### src/rtl/gin_spike_accumulator_pkg.sv
// Shared Q-format constants and FSM encoding for the conductance datapath.
// The leak unit and the spike accumulator both import this package.
package gin_spike_accumulator_pkg;
  localparam int GIN_INTEGER_WIDTH = 32;
  localparam int GIN_FRAC_WIDTH    = 32;
  localparam int GIN_DATA_WIDTH    = GIN_INTEGER_WIDTH + GIN_FRAC_WIDTH;
  localparam int GIN_COUNT_WIDTH   = 16;

  typedef enum logic [1:0] {
    IDLE   = 2'd0,
    ACCUM  = 2'd1,
    OUTPUT = 2'd2
  } gin_state_t;
endpackage

### src/rtl/gin_spike_accumulator_if.sv
// Timestep control, weight stream and result handshake of the spike accumulator.
interface gin_spike_accumulator_if
  import gin_spike_accumulator_pkg::*;
#(
  parameter int DATA_WIDTH  = GIN_DATA_WIDTH,
  parameter int COUNT_WIDTH = GIN_COUNT_WIDTH
);
  logic                          Start;
  logic signed [DATA_WIDTH-1:0]  ginIn;
  logic                          WeightValid;
  logic                          WeightReady;
  logic signed [DATA_WIDTH-1:0]  Weight;
  logic                          WeightLast;
  logic                          Finish;
  logic signed [DATA_WIDTH-1:0]  ginOut;
  logic                          OutValid;
  logic                          OutReady;
  logic        [COUNT_WIDTH-1:0] EventCount;
  logic                          Saturated;
  logic                          Busy;

  modport master (
    output Start, ginIn, WeightValid, Weight, WeightLast, Finish, OutReady,
    input  WeightReady, ginOut, OutValid, EventCount, Saturated, Busy
  );

  modport slave (
    input  Start, ginIn, WeightValid, Weight, WeightLast, Finish, OutReady,
    output WeightReady, ginOut, OutValid, EventCount, Saturated, Busy
  );
endinterface

### src/rtl/gin_sat_adder.sv
// Combinational signed add with one guard bit, clipped to the word range.
module gin_sat_adder
  import gin_spike_accumulator_pkg::*;
#(
  parameter int DATA_WIDTH = GIN_DATA_WIDTH
) (
  input  logic signed [DATA_WIDTH-1:0] a,
  input  logic signed [DATA_WIDTH-1:0] b,
  output logic signed [DATA_WIDTH-1:0] sum,
  output logic                         ovf
);
  logic signed [DATA_WIDTH:0] wide;

  // Guard bit disagreeing with the word MSB means the true sum left the range.
  function automatic logic signed [DATA_WIDTH-1:0] saturate(input logic signed [DATA_WIDTH:0] x);
    if (x[DATA_WIDTH] != x[DATA_WIDTH-1])
      return x[DATA_WIDTH] ? {1'b1, {(DATA_WIDTH-1){1'b0}}} : {1'b0, {(DATA_WIDTH-1){1'b1}}};
    return x[DATA_WIDTH-1:0];
  endfunction

  assign wide = {a[DATA_WIDTH-1], a} + {b[DATA_WIDTH-1], b};
  assign ovf  = wide[DATA_WIDTH] ^ wide[DATA_WIDTH-1];
  assign sum  = saturate(wide);
endmodule

### src/rtl/gin_spike_accumulator.sv
// Accumulates synaptic weights onto the leaked conductance over one timestep
// and presents the clipped result through a valid/ready handshake.
module gin_spike_accumulator
  import gin_spike_accumulator_pkg::*;
#(
  parameter int INTEGER_WIDTH   = GIN_INTEGER_WIDTH,
  parameter int DATA_WIDTH_FRAC = GIN_FRAC_WIDTH,
  parameter int DATA_WIDTH      = INTEGER_WIDTH + DATA_WIDTH_FRAC,
  parameter int COUNT_WIDTH     = GIN_COUNT_WIDTH
) (
  input  logic                     Clock,
  input  logic                     Reset,
  gin_spike_accumulator_if.slave   bus
);
  gin_state_t                    state, state_next;
  logic signed [DATA_WIDTH-1:0]  acc;
  logic signed [DATA_WIDTH-1:0]  sum;
  logic                          ovf;
  logic        [COUNT_WIDTH-1:0] count;
  logic                          sat;
  logic                          accept;

  gin_sat_adder #(.DATA_WIDTH(DATA_WIDTH)) u_add (
    .a   (acc),
    .b   (bus.Weight),
    .sum (sum),
    .ovf (ovf)
  );

  assign accept = bus.WeightValid && (state == ACCUM);

  always_comb begin
    state_next = state;
    case (state)
      IDLE:    if (bus.Start) state_next = ACCUM;
      // A closing weight is still absorbed on the same edge that leaves ACCUM.
      ACCUM:   if ((accept && bus.WeightLast) || bus.Finish) state_next = OUTPUT;
      OUTPUT:  if (bus.OutReady) state_next = IDLE;
      default: state_next = IDLE;
    endcase
  end

  always_ff @(posedge Clock) begin
    if (!Reset) begin
      state <= IDLE;
      acc   <= '0;
      count <= '0;
      sat   <= 1'b0;
    end else begin
      state <= state_next;
      if (state == IDLE && bus.Start) begin
        acc   <= bus.ginIn;
        count <= '0;
        sat   <= 1'b0;
      end else if (accept) begin
        acc   <= sum;
        count <= (&count) ? count : count + 1'b1;
        sat   <= sat | ovf;
      end
    end
  end

  assign bus.WeightReady = (state == ACCUM);
  assign bus.OutValid    = (state == OUTPUT);
  assign bus.ginOut      = acc;
  assign bus.EventCount  = count;
  assign bus.Saturated   = sat;
  assign bus.Busy        = (state != IDLE);
endmodule

### src/flat_wrapper.sv
// flat-port wrapper written by rule: the top's interface ports become plain ports
module gin_spike_accumulator_flat import gin_spike_accumulator_pkg::*;
#(
  parameter int INTEGER_WIDTH   = GIN_INTEGER_WIDTH,
  parameter int DATA_WIDTH_FRAC = GIN_FRAC_WIDTH,
  parameter int DATA_WIDTH      = INTEGER_WIDTH + DATA_WIDTH_FRAC,
  parameter int COUNT_WIDTH     = GIN_COUNT_WIDTH
)
  (Clock, Reset, bus_Start, bus_ginIn, bus_WeightValid, bus_Weight, bus_WeightLast, bus_Finish, bus_OutReady, bus_WeightReady, bus_ginOut, bus_OutValid, bus_EventCount, bus_Saturated, bus_Busy);
  gin_spike_accumulator_if #(.DATA_WIDTH(DATA_WIDTH), .COUNT_WIDTH(COUNT_WIDTH)) bus_i ();
  input  logic Clock;
  input  logic Reset;
  input wire logic [$bits(bus_i.Start)-1:0] bus_Start;
  input wire logic [$bits(bus_i.ginIn)-1:0] bus_ginIn;
  input wire logic [$bits(bus_i.WeightValid)-1:0] bus_WeightValid;
  input wire logic [$bits(bus_i.Weight)-1:0] bus_Weight;
  input wire logic [$bits(bus_i.WeightLast)-1:0] bus_WeightLast;
  input wire logic [$bits(bus_i.Finish)-1:0] bus_Finish;
  input wire logic [$bits(bus_i.OutReady)-1:0] bus_OutReady;
  output wire logic [$bits(bus_i.WeightReady)-1:0] bus_WeightReady;
  output wire logic [$bits(bus_i.ginOut)-1:0] bus_ginOut;
  output wire logic [$bits(bus_i.OutValid)-1:0] bus_OutValid;
  output wire logic [$bits(bus_i.EventCount)-1:0] bus_EventCount;
  output wire logic [$bits(bus_i.Saturated)-1:0] bus_Saturated;
  output wire logic [$bits(bus_i.Busy)-1:0] bus_Busy;
  assign bus_i.Start = bus_Start;
  assign bus_i.ginIn = bus_ginIn;
  assign bus_i.WeightValid = bus_WeightValid;
  assign bus_i.Weight = bus_Weight;
  assign bus_i.WeightLast = bus_WeightLast;
  assign bus_i.Finish = bus_Finish;
  assign bus_i.OutReady = bus_OutReady;
  assign bus_WeightReady = bus_i.WeightReady;
  assign bus_ginOut = bus_i.ginOut;
  assign bus_OutValid = bus_i.OutValid;
  assign bus_EventCount = bus_i.EventCount;
  assign bus_Saturated = bus_i.Saturated;
  assign bus_Busy = bus_i.Busy;
  gin_spike_accumulator #(.INTEGER_WIDTH(INTEGER_WIDTH), .DATA_WIDTH_FRAC(DATA_WIDTH_FRAC), .DATA_WIDTH(DATA_WIDTH), .COUNT_WIDTH(COUNT_WIDTH)) u_core (.Clock(Clock), .Reset(Reset), .bus(bus_i));
endmodule
### config.mk
export PLATFORM = asap7
export DESIGN_NAME = gin_spike_accumulator_flat
export DESIGN_NICKNAME = d
export VERILOG_FILES = /design/src/rtl/gin_spike_accumulator_pkg.sv /design/src/rtl/gin_spike_accumulator_if.sv /design/src/rtl/gin_sat_adder.sv /design/src/rtl/gin_spike_accumulator.sv /design/src/flat_wrapper.sv
export SDC_FILE = /design/constraint.sdc
export NUM_CORES = 1
export LEC_CHECK = 0
export BUFFER_PORTS_ARGS = -buffer_cell BUFx2_ASAP7_75t_R
export CORE_MARGIN = 0.5
export CORE_UTILIZATION = 57
export CORNER = TC
export DETAILED_ROUTE_END_ITERATION = 12
export GPL_TIMING_DRIVEN = 1
export PLACE_DENSITY = 0.88
export SLEW_MARGIN = 20
export SYNTH_ARGS = -nofsm -noshare
export SYNTH_HDL_FRONTEND = slang
export SYNTH_SLANG_ARGS = --single-unit
### constraint.sdc
# times in ps, capacitances in fF
create_clock -name Clock -period 860 [get_ports Clock]
set_clock_uncertainty 15 [all_clocks]
set_input_delay 86 -clock Clock [delete_from_list [all_inputs] [get_ports Clock]]
set_output_delay 86 -clock Clock [all_outputs]
set_load 2 [all_outputs]
Word level (Yosys, flattened, before mapping)
Cells that the tools add are included.
Cells by class
  reductions and logical operators: 11
  muxes and demuxes: 10
  $add $sub $neg: 2
  eq/ne operators: 6
  bitwise logic cells: 4
Operator list (count)
  $mux 64: 5
  $add 64x64->65: 1
  $add 16x1->16 const B: 1
  $reduce_and 16->1: 1
  $mux 2: 3
  $pmux 2 s3: 1
  $ne 2x2->1 const B: 2
  $reduce_bool 2->1: 2
  $logic_and 1x1->1: 3
  $reduce_and 3->1: 1
  $eq 2x1->1 const B: 1
  $eq 2x2->1 const B: 1
  $logic_not 2->1: 1
  $ne 2x1->1 const B: 1
  $not 1->1: 2
  $reduce_and 2->1: 1
  $reduce_or 2->1: 1
  $logic_or 1x1->1: 1
  $mux 1: 1
  $ne 1x1->1: 1
  $or 1x1->1: 1
  $xor 1x1->1: 1
Word-level totals
  bits of input ports: 135
  bits in registers: 83
  output and inout port bits: 84
  word-level logic and storage cells: 37

Logic depth before layout (Yosys ltp)
Gate-level depths: netlist of run 1.
  word-level depth: 6
  mapped depth: 19
  gate-level depth less buffers: 17

Modules after synthesis
From an unflattened synthesis of run 1, not the netlist that was laid out.
Unflattened totals
  cell total of the unflattened synthesis: 1362
  area total of the unflattened synthesis: 156.254 um2
Modules (own cells, without submodules)
  gin_sat_adder: instances 1, area an instance 89.448 um2, sequential area each 0.000 um2, cells an instance 798
  gin_spike_accumulator: instances 1, area an instance 66.806 um2, sequential area each 24.203 um2, cells an instance 564

Worst setup path before layout of run 1
OpenSTA, ideal clock, no wires.
  kind: input to register
  start: input port bus_Weight[22]
  end: register u_core.acc[10], in the netlist u_core.bus.ginOut[10]
  arrival: 654.8 ps
  path slack: 183.4 ps
  stages: 17
  library setup time: 6.8 ps
  data required time: 838.2 ps
  cell sequence: XNOR2x2 AND2x2 AND3x1 OA211x2 OR4x1 OR3x1 AND3x2 AO211x2 AO21x1 AO221x1 FAx1 NOR2x1 OR2x2 BUFx2 BUFx2 AO21x1 OA211x2
Between the ends
  cells in the longest elaborated chain, start to end: 6
RTL lines
  from (decl): line flat_wrapper.sv:16  | input wire logic [$bits(bus_i.Weight)-1:0] bus_Weight;
  $add 64x64->65 *: line gin_sat_adder.sv:21  | assign wide = {a[DATA_WIDTH-1], a} + {b[DATA_WIDTH-1], b};
  $mux 64 or $ne 1x1->1 (tied branches): line gin_sat_adder.sv:17, gin_sat_adder.sv:16
  $mux 64 or $mux 1 (tied branches): line gin_sat_adder.sv:16  | if (x[DATA_WIDTH] != x[DATA_WIDTH-1])
  $mux 64 *: line gin_sat_adder.sv:18  | return x[DATA_WIDTH-1:0];
  $mux 64 *: line gin_spike_accumulator.sv:55  | end else if (accept) begin
  $mux 64 *: line gin_spike_accumulator.sv:51  | if (state == IDLE && bus.Start) begin
  to (signal assigned): line gin_spike_accumulator.sv:52  | acc <= bus.ginIn;
  to (signal assigned): line gin_spike_accumulator.sv:56  | acc <= sum;
  to (decl): line gin_spike_accumulator.sv:16  | logic signed [DATA_WIDTH-1:0] acc;
Every way passes the cells marked *; elsewhere a longest branch is shown, timed or not. The select of a mux whose other input is x is not followed.
A chain may end at the register's enable or synchronous reset.

Worst setup path after layout of run 1
  start: register u_core.acc[25], in the netlist u_core.bus.ginOut[25]
  end: register u_core.acc[11], in the netlist u_core.bus.ginOut[11]
Between the ends
  cells in the longest elaborated chain, start to end: 6
RTL lines (line)
  $add 64x64->65 *: gin_sat_adder.sv:21
  $mux 64 or $ne 1x1->1 (tied branches): gin_sat_adder.sv:17, gin_sat_adder.sv:16
  $mux 64 or $mux 1 (tied branches): gin_sat_adder.sv:16
  $mux 64 *: gin_sat_adder.sv:18
  $mux 64 *: gin_spike_accumulator.sv:55
  $mux 64 *: gin_spike_accumulator.sv:51
Marks and branches as above.

==> results of run 1 <==
-- cell families after synthesis --
| family | after synthesis | share of synthesized area (%) |
|---|---|---|
| compound gates | 444 | 35.9 |
| simple gates | 345 | 22.5 |
| buf+inv | 157 | 5.97 |
| xor+xnor | 118 | 13.7 |
| flops | 83 | 17.6 |
| fa+ha+maj | 44 | 4.29 |
-- per-stage QoR --
| stage | worst slack (ps) | cells |
|---|---|---|
| floorplan | 183 | 1191 |
| global placement | 90.8 | 1491 |
| detailed placement | 71.5 | 1491 |
| CTS | 121 | 1507 |
| global route | 97.9 | 1507 |
| finish | 112 | 1507 |
-- cells in the final DEF, fill, tap and decap left out, types with 10 or more instances in the layout --
cell	instances
OR3x1_ASAP7_75t_R	23
INVx2_ASAP7_75t_R	18
XNOR2x2_ASAP7_75t_R	92
AND2x2_ASAP7_75t_R	124
AND4x1_ASAP7_75t_R	13
OA211x2_ASAP7_75t_R	95
OAI21x1_ASAP7_75t_R	20
DFFHQNx1_ASAP7_75t_R	83
NOR2x1_ASAP7_75t_R	19
AND3x1_ASAP7_75t_R	72
INVx1_ASAP7_75t_R	102
AO22x1_ASAP7_75t_R	10
MAJx2_ASAP7_75t_R	42
OA21x2_ASAP7_75t_R	102
OA31x2_ASAP7_75t_R	14
XOR2x2_ASAP7_75t_R	24
AOI21x1_ASAP7_75t_R	21
AO221x1_ASAP7_75t_R	12
BUFx2_ASAP7_75t_R	219
OR2x2_ASAP7_75t_R	37
AO21x1_ASAP7_75t_R	147
NAND2x1_ASAP7_75t_R	38
-- routing by layer --
layer | share of wire (%) | vias up | track usage, %
M3 | 50 | 899 | 30.7
M7 | 0 | - | 0
M1 | - | 4632 | -
M2 | 35 | 6447 | 33.0
M5 | 3.7 | 2 | 3.90
M4 | 12 | 167 | 3.03
M6 | 0 | 2 | 0
-- registers in the layout, summed over array words and instances, names as in the netlist --
name                   cells
u_core.bus.EventCount     16
u_core.bus.ginOut         64
u_core.bus.Saturated       1
u_core.state               2
-- layout make-up --
type | instances | area [um^2] | share of cell area [%]
tap | 114 | 3.32 | 2.12
timing repair buffer | 223 | 16.3 | 10.4
sequential | 83 | 24.2 | 15.4
clock inverter | 4 | 0.321 | 0.204
multi-input combinational | 951 | 105 | 67.2
clock buffer | 12 | 1.87 | 1.19
inverter | 120 | 5.51 | 3.51
-- Yosys cell counts --
cell	instances	area share, %
AOI221x1_ASAP7_75t_R	4	0.59
OAI21x1_ASAP7_75t_R	20	1.7
DFFHQNx1_ASAP7_75t_R	83	18
MAJx2_ASAP7_75t_R	42	4.0
AOI21x1_ASAP7_75t_R	21	1.8
XNOR2x2_ASAP7_75t_R	92	11
AO21x1_ASAP7_75t_R	147	9.3
OR5x1_ASAP7_75t_R	4	0.34
AO221x1_ASAP7_75t_R	12	1.3
AND3x2_ASAP7_75t_R	1	0.074
INVx1_ASAP7_75t_R	102	3.2
AND4x1_ASAP7_75t_R	13	0.96
OA221x2_ASAP7_75t_R	1	0.17
OA211x2_ASAP7_75t_R	95	8.0
AND2x2_ASAP7_75t_R	124	7.9
OR3x1_ASAP7_75t_R	23	1.5
NAND2x1_ASAP7_75t_R	38	2.4
INVx2_ASAP7_75t_R	18	0.76
BUFx3_ASAP7_75t_R	1	0.063
OA31x2_ASAP7_75t_R	14	2.2
AO32x1_ASAP7_75t_R	3	0.25
NOR2x1_ASAP7_75t_R	19	1.2
XOR2x2_ASAP7_75t_R	24	2.8
AO31x2_ASAP7_75t_R	1	0.17
AOI211x1_ASAP7_75t_R	7	0.89
OR4x1_ASAP7_75t_R	7	0.52
OA222x2_ASAP7_75t_R	3	0.38
OA22x2_ASAP7_75t_R	1	0.11
XNOR2x1_ASAP7_75t_R	2	0.25
OR2x2_ASAP7_75t_R	37	2.3
AO22x1_ASAP7_75t_R	10	0.95
NOR3x1_ASAP7_75t_R	2	0.23
BUFx2_ASAP7_75t_R	36	1.9
OA21x2_ASAP7_75t_R	102	7.6
FAx1_ASAP7_75t_R	2	0.30
AND3x1_ASAP7_75t_R	72	4.6
AO211x2_ASAP7_75t_R	3	0.51
AND5x1_ASAP7_75t_R	1	0.085
NAND3x1_ASAP7_75t_R	4	0.47
-- power groups by stage --
stage / sequential [uW] / combinational (uW) / clock (uW)
6_report: 141 / 327 / 90.7
5_1_grt: 142 / 338 / 94.2
4_1_cts: 141 / 324 / 90.9
3_5_place_dp: 146 / 322 / 0
3_3_place_gp: 146 / 320 / 0
2_1_floorplan: 145 / 269 / 0
-- worst paths after layout --
check,depth (start not counted),from,end
min,3,bus_ginIn[62],u_core.bus.ginOut[62]
min reg2reg,1,u_core.bus.ginOut[62],u_core.bus.ginOut[62]
max reg2reg,16,u_core.bus.ginOut[25],u_core.bus.ginOut[11]
max,16,u_core.bus.ginOut[25],u_core.bus.ginOut[11]
-- critical path: stages (launching register included) --
cell and delay [ps]:
DFFHQNx1_ASAP7_75t_R 63, XNOR2x2_ASAP7_75t_R 46, AND2x2_ASAP7_75t_R 33, AND3x1_ASAP7_75t_R 26, OA21x2_ASAP7_75t_R 22, OR4x1_ASAP7_75t_R 39, OR3x1_ASAP7_75t_R 30, AND3x2_ASAP7_75t_R 26
AO211x2_ASAP7_75t_R 27, AO21x1_ASAP7_75t_R 21, AO221x1_ASAP7_75t_R 34, FAx1_ASAP7_75t_R 115, NOR2x1_ASAP7_75t_R 48, OR2x2_ASAP7_75t_R 77, BUFx3_ASAP7_75t_R 54, AO21x1_ASAP7_75t_R 23
OA211x2_ASAP7_75t_R 26
==> summary.md, run 1 <==
The flow ran to the end, and the final reports show no timing, DRC or antenna violations. At the later pin of the worst-skew pair, clock insertion delay measures 68 ps. The critical path class was reg -> reg. The floorplan step set the die height to 16.6 um. Largest net degree at the start of global routing: 68.

The HPWL after detailed placement is 2700 um. The clock network burns 16.2% of the power. The buffer cell driving the clock tree root is BUFx4_ASAP7_75t_R. The core region is 239 um^2. Wires add up to 3420 um. Data on the critical path arrives at its endpoint at 786 ps. From left edge to right edge, the die measures 16.6 um.

The pre-antenna-repair detailed-routing pass consisted of 4 iterations. For the part of the total power dissipated in combinational logic, the log shows 58.5%. Count of cells resized by post-cts repair: 0. Final hold violation count: 0. The switching power as a share of total power is 39.1%, and the number of nets in the finished design is 1525. Once detail routing completed, the nets flagged for antenna violations numbered 0. Detailed routing placed a total of 399 um of wire on M4.

The global-route wire length before repair is 5320 um, and the clock transition time at the flip-flop clock pins of the worst setup and hold paths is 29 ps. The run gives 112 ps as the register-to-register path setup slack. Setup violations remaining at the end of the flow were counted as 0. The distinct cell type count of the synthesized netlist was 39. Worst hold path class: in -> reg.

The run gives 3 as the number of levels the H-tree was split into. CTS saw 83 sinks. The fraction of final layout cells with drive strength greater than 1 was 57.2%; the maximum clock rate was 1.34 GHz.

The internal power of the cells totals 340 uW. The analysis attributes to cell leakage a power of 0.142 uW. After the first detailed-routing iteration, the DRC count stood at 219.

In the detailed route, the total length drawn on M3 is 1710 um. TritonCTS built the clock tree. In this run the core area contains 57 standard-cell rows. The final critical path time including I/O delays and setup was 748 ps; the max capacitance violation total was 0. The worst hold slack after final layout is 27.0 ps. The worst pin sits at a relative slew slack of 31.1%.

Summing every instance area after synthesis gives 138 um^2. After clock tree synthesis, the setup repair step added 0 buffers. After filler insertion, the fill cell instance count of the layout stands at 1259. The initial core utilization is 57.8%. The worst setup path is launched from a register. The run gives 0 as the count of hold-fix buffers inserted at cts. For this run, design rule violations remaining after detail routing come to 0. Each instance of the synthesized netlist takes up on average 0.116 um^2.

The final routed wire length divided by cell count came out at 2.27 um. Setup repair after global routing left no endpoint under its margin. Synthesis produced a netlist whose cell count is 1191.

The tools report the antenna diode count as 0. After routing, the total negative slack on setup checks comes to 0 ps. The logs give 1150 uV for the maximum VDD drop and 0 for the sum of overflow across all layers after global routing. The transition time at the pin with the least slew margin was 220 ps; the portion of the clock cycle consumed by the worst path in the final layout was 86.9%.

Input and output buffers added on the ports amount to 218. Overall power consumption after layout is estimated at 559 uW. The die covers 274 um^2.

The number of placed I/O pins is 219, and the number of buffers on the longest clock path is 2. Total routing resource utilization after global routing: 14.6%. In the routed layout, each cell is associated on average with a via count of 8.06. The sequential-to-total area share from yosys stat is 17.6%.

The number of warnings printed during yosys synthesis was 1. Measured on the finished design, the core utilization comes to 65.8%. Synthesized netlist net count: 1328. The tools report the via count as 12100.

STA classifies the critical path endpoint as a register. In this run the power density over the cells is 3560 nW/um^2. The area growth from synthesis to layout is 13.9%. In this run, synthesis produced a sequential element count of 83. Sequential cells account for 25.3% of the total power. In this run, CTS created clock tree buffers numbering 9. The post-detailed-placement cell area is 155 um^2.

The finished cells cover 157 um^2. Data on the critical path is required at its endpoint by 898 ps. For the number of global-route vias before repair, the log shows 11100. In the final routing, the length of wire on M2 measures 1180 um. The weighted congestion reported at the end of routability-driven placement is 0.620.

The final count of pins violating max slew is 0, and the largest fanout of any net on the critical path is 29. Switching power of the nets: 219 uW.
(Power assumes the default switching activity.)
==> inputs of run 2 (changes only) <==
--- a/config.mk
+++ b/config.mk
@@ -7,7 +7,7 @@
 export LEC_CHECK = 0
 export BUFFER_PORTS_ARGS = -buffer_cell BUFx2_ASAP7_75t_R
 export CORE_MARGIN = 0.5
-export CORE_UTILIZATION = 57
+export CORE_UTILIZATION = 58
 export CORNER = TC
 export DETAILED_ROUTE_END_ITERATION = 12
 export GPL_TIMING_DRIVEN = 1
@@ -15,4 +15,6 @@
 export SLEW_MARGIN = 20
 export SYNTH_ARGS = -nofsm -noshare
 export SYNTH_HDL_FRONTEND = slang
+export SYNTH_HIERARCHICAL = 1
+export SYNTH_MINIMUM_KEEP_SIZE = 0
 export SYNTH_SLANG_ARGS = --single-unit
==> summary.md, run 2 <==
The number of nets in the finished design was 1662 (was 1525); the transition time at the pin with the least slew margin was 227 ps (was 220 ps). The signed area change from the synthesized netlist to the final layout works out to 11.1% (was 13.9%). The maximum clock rate was 1.29 GHz (was 1.34 GHz); the largest fanout of any net on the critical path was 29 (unchanged). For the global-route wire length before repair, the log shows 6170 um (was 5320 um).

The tools report the leakage power summed over all cells as 0.153 uW (was 0.142 uW). For the number of fill cells in the layout, the log shows 1439 (was 1259). The height of the chip is 17.4 um (was 16.6 um).

The buffer cell driving the clock tree root was BUFx4_ASAP7_75t_R (unchanged). The share of synthesized registers carrying an async set or reset is 0% (unchanged). Clock transition time at the flip-flop clock pins of the worst setup and hold paths: 30 ps (was 29 ps).

Total design power: 578 uW (was 559 uW). The portion of the clock cycle consumed by the worst path in the final layout was 90.2% (was 86.9%). Total core area: 265 um^2 (was 239 um^2). The flow ran to the end, and the final reports show no timing, DRC or antenna violations. The largest net degree at the start of global routing was 70 (was 68).

The number of buffers on the longest clock path is 2 (unchanged), and the post-CTS setup-driven buffer insertion count is 0 (unchanged). TritonCTS built the clock tree. The critical path class is reg -> reg (unchanged). The tools report the area of the mapped netlist as 156 um^2 (was 138 um^2). The number of nets still failing antenna checks after routing came out at 0 (unchanged).

The count of input and output buffers came out at 218 (unchanged). Global routing M2 resource utilization: 35.6% (was 33.0%). The run gives 1499 (was 1328) as the synthesized netlist net count. The logs give 0 (unchanged) for the final setup violation count and 816 ps (was 786 ps) for the signal arrival time at the worst endpoint. The most used standard cell by instance count after synthesis is AO21x1_ASAP7_75t_R (unchanged).

The count of hold-fix buffers inserted at cts is 0 (unchanged). The tools report the M3 wire length as 1930 um (was 1710 um). The logs give 45 (was 39) for the distinct cell type count of the synthesized netlist and 34 (was 1) for the number of warnings printed during yosys synthesis. The flip-flop count of the largest register after layout works out to 64 (unchanged). Total routed wirelength: 4010 um (was 3420 um). The number of vias per cell after detailed routing was 8.55 (was 8.06). The number of placed I/O pins is 219 (unchanged). The largest area contributor in the synthesized netlist was DFFHQNx1_ASAP7_75t_R (unchanged).

The logs give 29.0% (was 31.1%) for the worst slew margin relative to its limit and 60 (was 57) for the number of rows in the core area. The setup total negative slack is 0 ps (unchanged). The M4 routing resource usage after global routing is 4.24% (was 3.03%). The number of remaining DRC errors was 0 (unchanged).

The clock sink count is 83 (unchanged). Largest cells by area after synthesis: DFFHQNx1_ASAP7_75t_R, AO21x1_ASAP7_75t_R, XOR2x2_ASAP7_75t_R (was DFFHQNx1_ASAP7_75t_R, XNOR2x2_ASAP7_75t_R, AO21x1_ASAP7_75t_R). The cell count after synthesis came out at 1362 (was 1191).

The final hold violation count was 0 (unchanged). The busiest metal layer after global routing was M2 (unchanged). Most frequent cells in the layout: AO21x1_ASAP7_75t_R, BUFx2_ASAP7_75t_R, AND2x2_ASAP7_75t_R, AND4x1_ASAP7_75t_R, INVx1_ASAP7_75t_R (was BUFx2_ASAP7_75t_R, AO21x1_ASAP7_75t_R, AND2x2_ASAP7_75t_R, OA21x2_ASAP7_75t_R, INVx1_ASAP7_75t_R). The routed length on M4 was 553 um (was 399 um). The max capacitance violation total was 0 (unchanged). The most common library cell in the layout ignoring fill and taps was AO21x1_ASAP7_75t_R (was BUFx2_ASAP7_75t_R). Total half-perimeter wirelength after legalization and detailed placement: 3000 um (was 2700 um).

The power per cell area was 3330 nW/um^2 (was 3560 nW/um^2). For the initial DRC count, the log shows 407 (was 219). The tools report the clock buffer count from CTS as 9 (unchanged). The tools report the critical path capture point type as a register (unchanged). The logs give 303 um^2 (was 274 um^2) for the floorplan die area and 0 (unchanged) for the final count of pins violating max slew. The run gives 1410 uV (was 1150 uV) as the maximum VDD drop. M2 layer wirelength in the final routing: 1380 um (was 1180 um).

Initial core utilization: 58.9% (was 57.8%). The logs give 1650 (was 1507) for the final non-filler cell total and 0.642 (was 0.620) for the weighted congestion reported at the end of routability-driven placement. The final critical path time including I/O delays and setup is 776 ps (was 748 ps), and the mean instance size in the synthesized netlist is 0.115 um^2 (was 0.116 um^2). The sequential-to-total area share from yosys stat came out at 15.5% (was 17.6%). Sum of overflow across all layers after global routing: 0 (unchanged). The number of flip-flops and latches in the synthesized netlist works out to 83 (unchanged). Top cells by instance count after synthesis: AO21x1_ASAP7_75t_R, AND2x2_ASAP7_75t_R, AND4x1_ASAP7_75t_R, INVx1_ASAP7_75t_R, XOR2x2_ASAP7_75t_R (was AO21x1_ASAP7_75t_R, AND2x2_ASAP7_75t_R, INVx1_ASAP7_75t_R, OA21x2_ASAP7_75t_R, OA211x2_ASAP7_75t_R).

The M3 global-route usage is 31.6% (was 30.7%), and the antenna diode count is 0 (unchanged). Setup repair after global routing left no endpoint under its margin. The horizontal extent of the die works out to 17.4 um (was 16.6 um).

The run gives 65.5% (was 65.8%) as the final core utilization. The count of cells resized by post-cts repair was 0 (unchanged); the fraction of final layout cells with drive strength greater than 1 was 51.6% (was 57.2%). The logs give 69 ps (was 68 ps) for the insertion delay of the later-clocked pin in the worst-skew pair and 900 ps (was 898 ps) for the worst path required time.

The launching element type of the critical path is a register (unchanged). The total instance count after detailed placement came out at 1632 (was 1491). The run gives 14100 (was 12100) as the via count. For the count of TritonRoute iterations in the first routing pass, the log shows 4 (unchanged). The most frequently used flop master after synthesis is DFFHQNx1_ASAP7_75t_R (unchanged). The tools report the total routing resource utilization after global routing as 15.5% (was 14.6%). The final routed wire length divided by cell count works out to 2.43 um (was 2.27 um).

Worst hold path class: in -> reg (unchanged). The area fraction of the dominant cell type after synthesis is 15.5% (was 17.6%), and the number of levels the H-tree was split into is 3 (unchanged). The number of global-route vias before repair was 12700 (was 11100).
run 2: changes by cell type after synthesis, moves of 26 or more:
| cell | change |
|---|---|
| AO221x1_ASAP7_75t_R | +26 |
| XOR2x2_ASAP7_75t_R | +71 |
| OA21x2_ASAP7_75t_R | -77 |
| XNOR2x2_ASAP7_75t_R | -61 |
| MAJx2_ASAP7_75t_R | +28 |
| OR2x2_ASAP7_75t_R | +54 |
| AO21x1_ASAP7_75t_R | +88 |
| AND4x1_ASAP7_75t_R | +88 |
run 2: path summary, 6_finish.rpt:
path	startpoint	slack, ps	end	cells after the start
min	bus_Start	40	u_core/state[0]	3
min reg2reg	u_core/bus.EventCount[4]	49	u_core/bus.EventCount[4]	1
max	u_core/bus.ginOut[2]	84	u_core/bus.ginOut[18]	18
max reg2reg	u_core/bus.ginOut[2]	84	u_core/bus.ginOut[18]	18
run 2: cells by family (layout without fill, tap and decap cells):
| group | after synthesis | count (layout) | share of synthesized area [%] |
|---|---|---|---|
| XOR/XNOR | 140 | 140 | 14.5 |
| flip-flops | 83 | 83 | 15.5 |
| AO/OA/AOI/OAI | 430 | 430 | 30.0 |
| buffers and inverters | 183 | 351 | 7.02 |
| adder cells (fa/ha/maj) | 72 | 72 | 6.14 |
| AND/OR/NAND/NOR | 454 | 454 | 26.9 |
run 2: layer usage:
| layer | part of all wire (%) | up-vias |
|---|---|---|
| M1 | - | 5263 |
| M2 | 34 | 7405 |
| M3 | 48 | 1260 |
| M4 | 14 | 173 |
| M5 | 3.4 | 2 |
| M6 | 0 | 2 |
| M7 | 0.10 | - |
run 2: layout make-up:
class                      instances  area [um^2]  share of cell area, %
timing repair buffer             232         17.6                   10.1
sequential                        83         24.2                   13.9
clock inverter                     4        0.816                  0.470
tap                              120         3.50                   2.02
clock buffer                      12         1.91                   1.10
inverter                         103         4.55                   2.62
multi-input combinational       1096          121                   69.7
run 2: worst max-delay path, cell delays in order (launching register included):
cell and delay (ps):
DFFHQNx1_ASAP7_75t_R 54, INVx1_ASAP7_75t_R 25, AND2x2_ASAP7_75t_R 32, OA222x2_ASAP7_75t_R 33, AO21x1_ASAP7_75t_R 34, AO221x2_ASAP7_75t_R 48, AO221x1_ASAP7_75t_R 41, AO21x1_ASAP7_75t_R 33
AO21x1_ASAP7_75t_R 30, AO21x1_ASAP7_75t_R 27, FAx1_ASAP7_75t_R 137, BUFx3_ASAP7_75t_R 38, BUFx2_ASAP7_75t_R 27, NOR2x1_ASAP7_75t_R 16, BUFx3_ASAP7_75t_R 52, OA21x2_ASAP7_75t_R 38
AND4x1_ASAP7_75t_R 30, AO21x1_ASAP7_75t_R 17, OA211x2_ASAP7_75t_R 26
run 2: metrics by stage:
| stage | hold slack [ps] | worst slack (ps) | area [um^2] |
|---|---|---|---|
| 3_5_place_dp | 49.0 | 61.4 | 170 |
| 2_1_floorplan | 43.3 | 182 | 156 |
| 4_1_cts | 38.4 | 87.0 | 173 |
| 3_3_place_gp | 46.7 | 8.69 | 170 |
| 5_1_grt | 38.8 | 58.0 | 174 |
| 6_report | 40.5 | 84.0 | 174 |
run 2: report_power, final:
part	switching (uW)	total (uW)	leakage (uW)	internal, uW
logic	170	352	0.131	182
registers	3.50	131	0.0187	127
clock network	48.2	95.2	0.00312	47.0
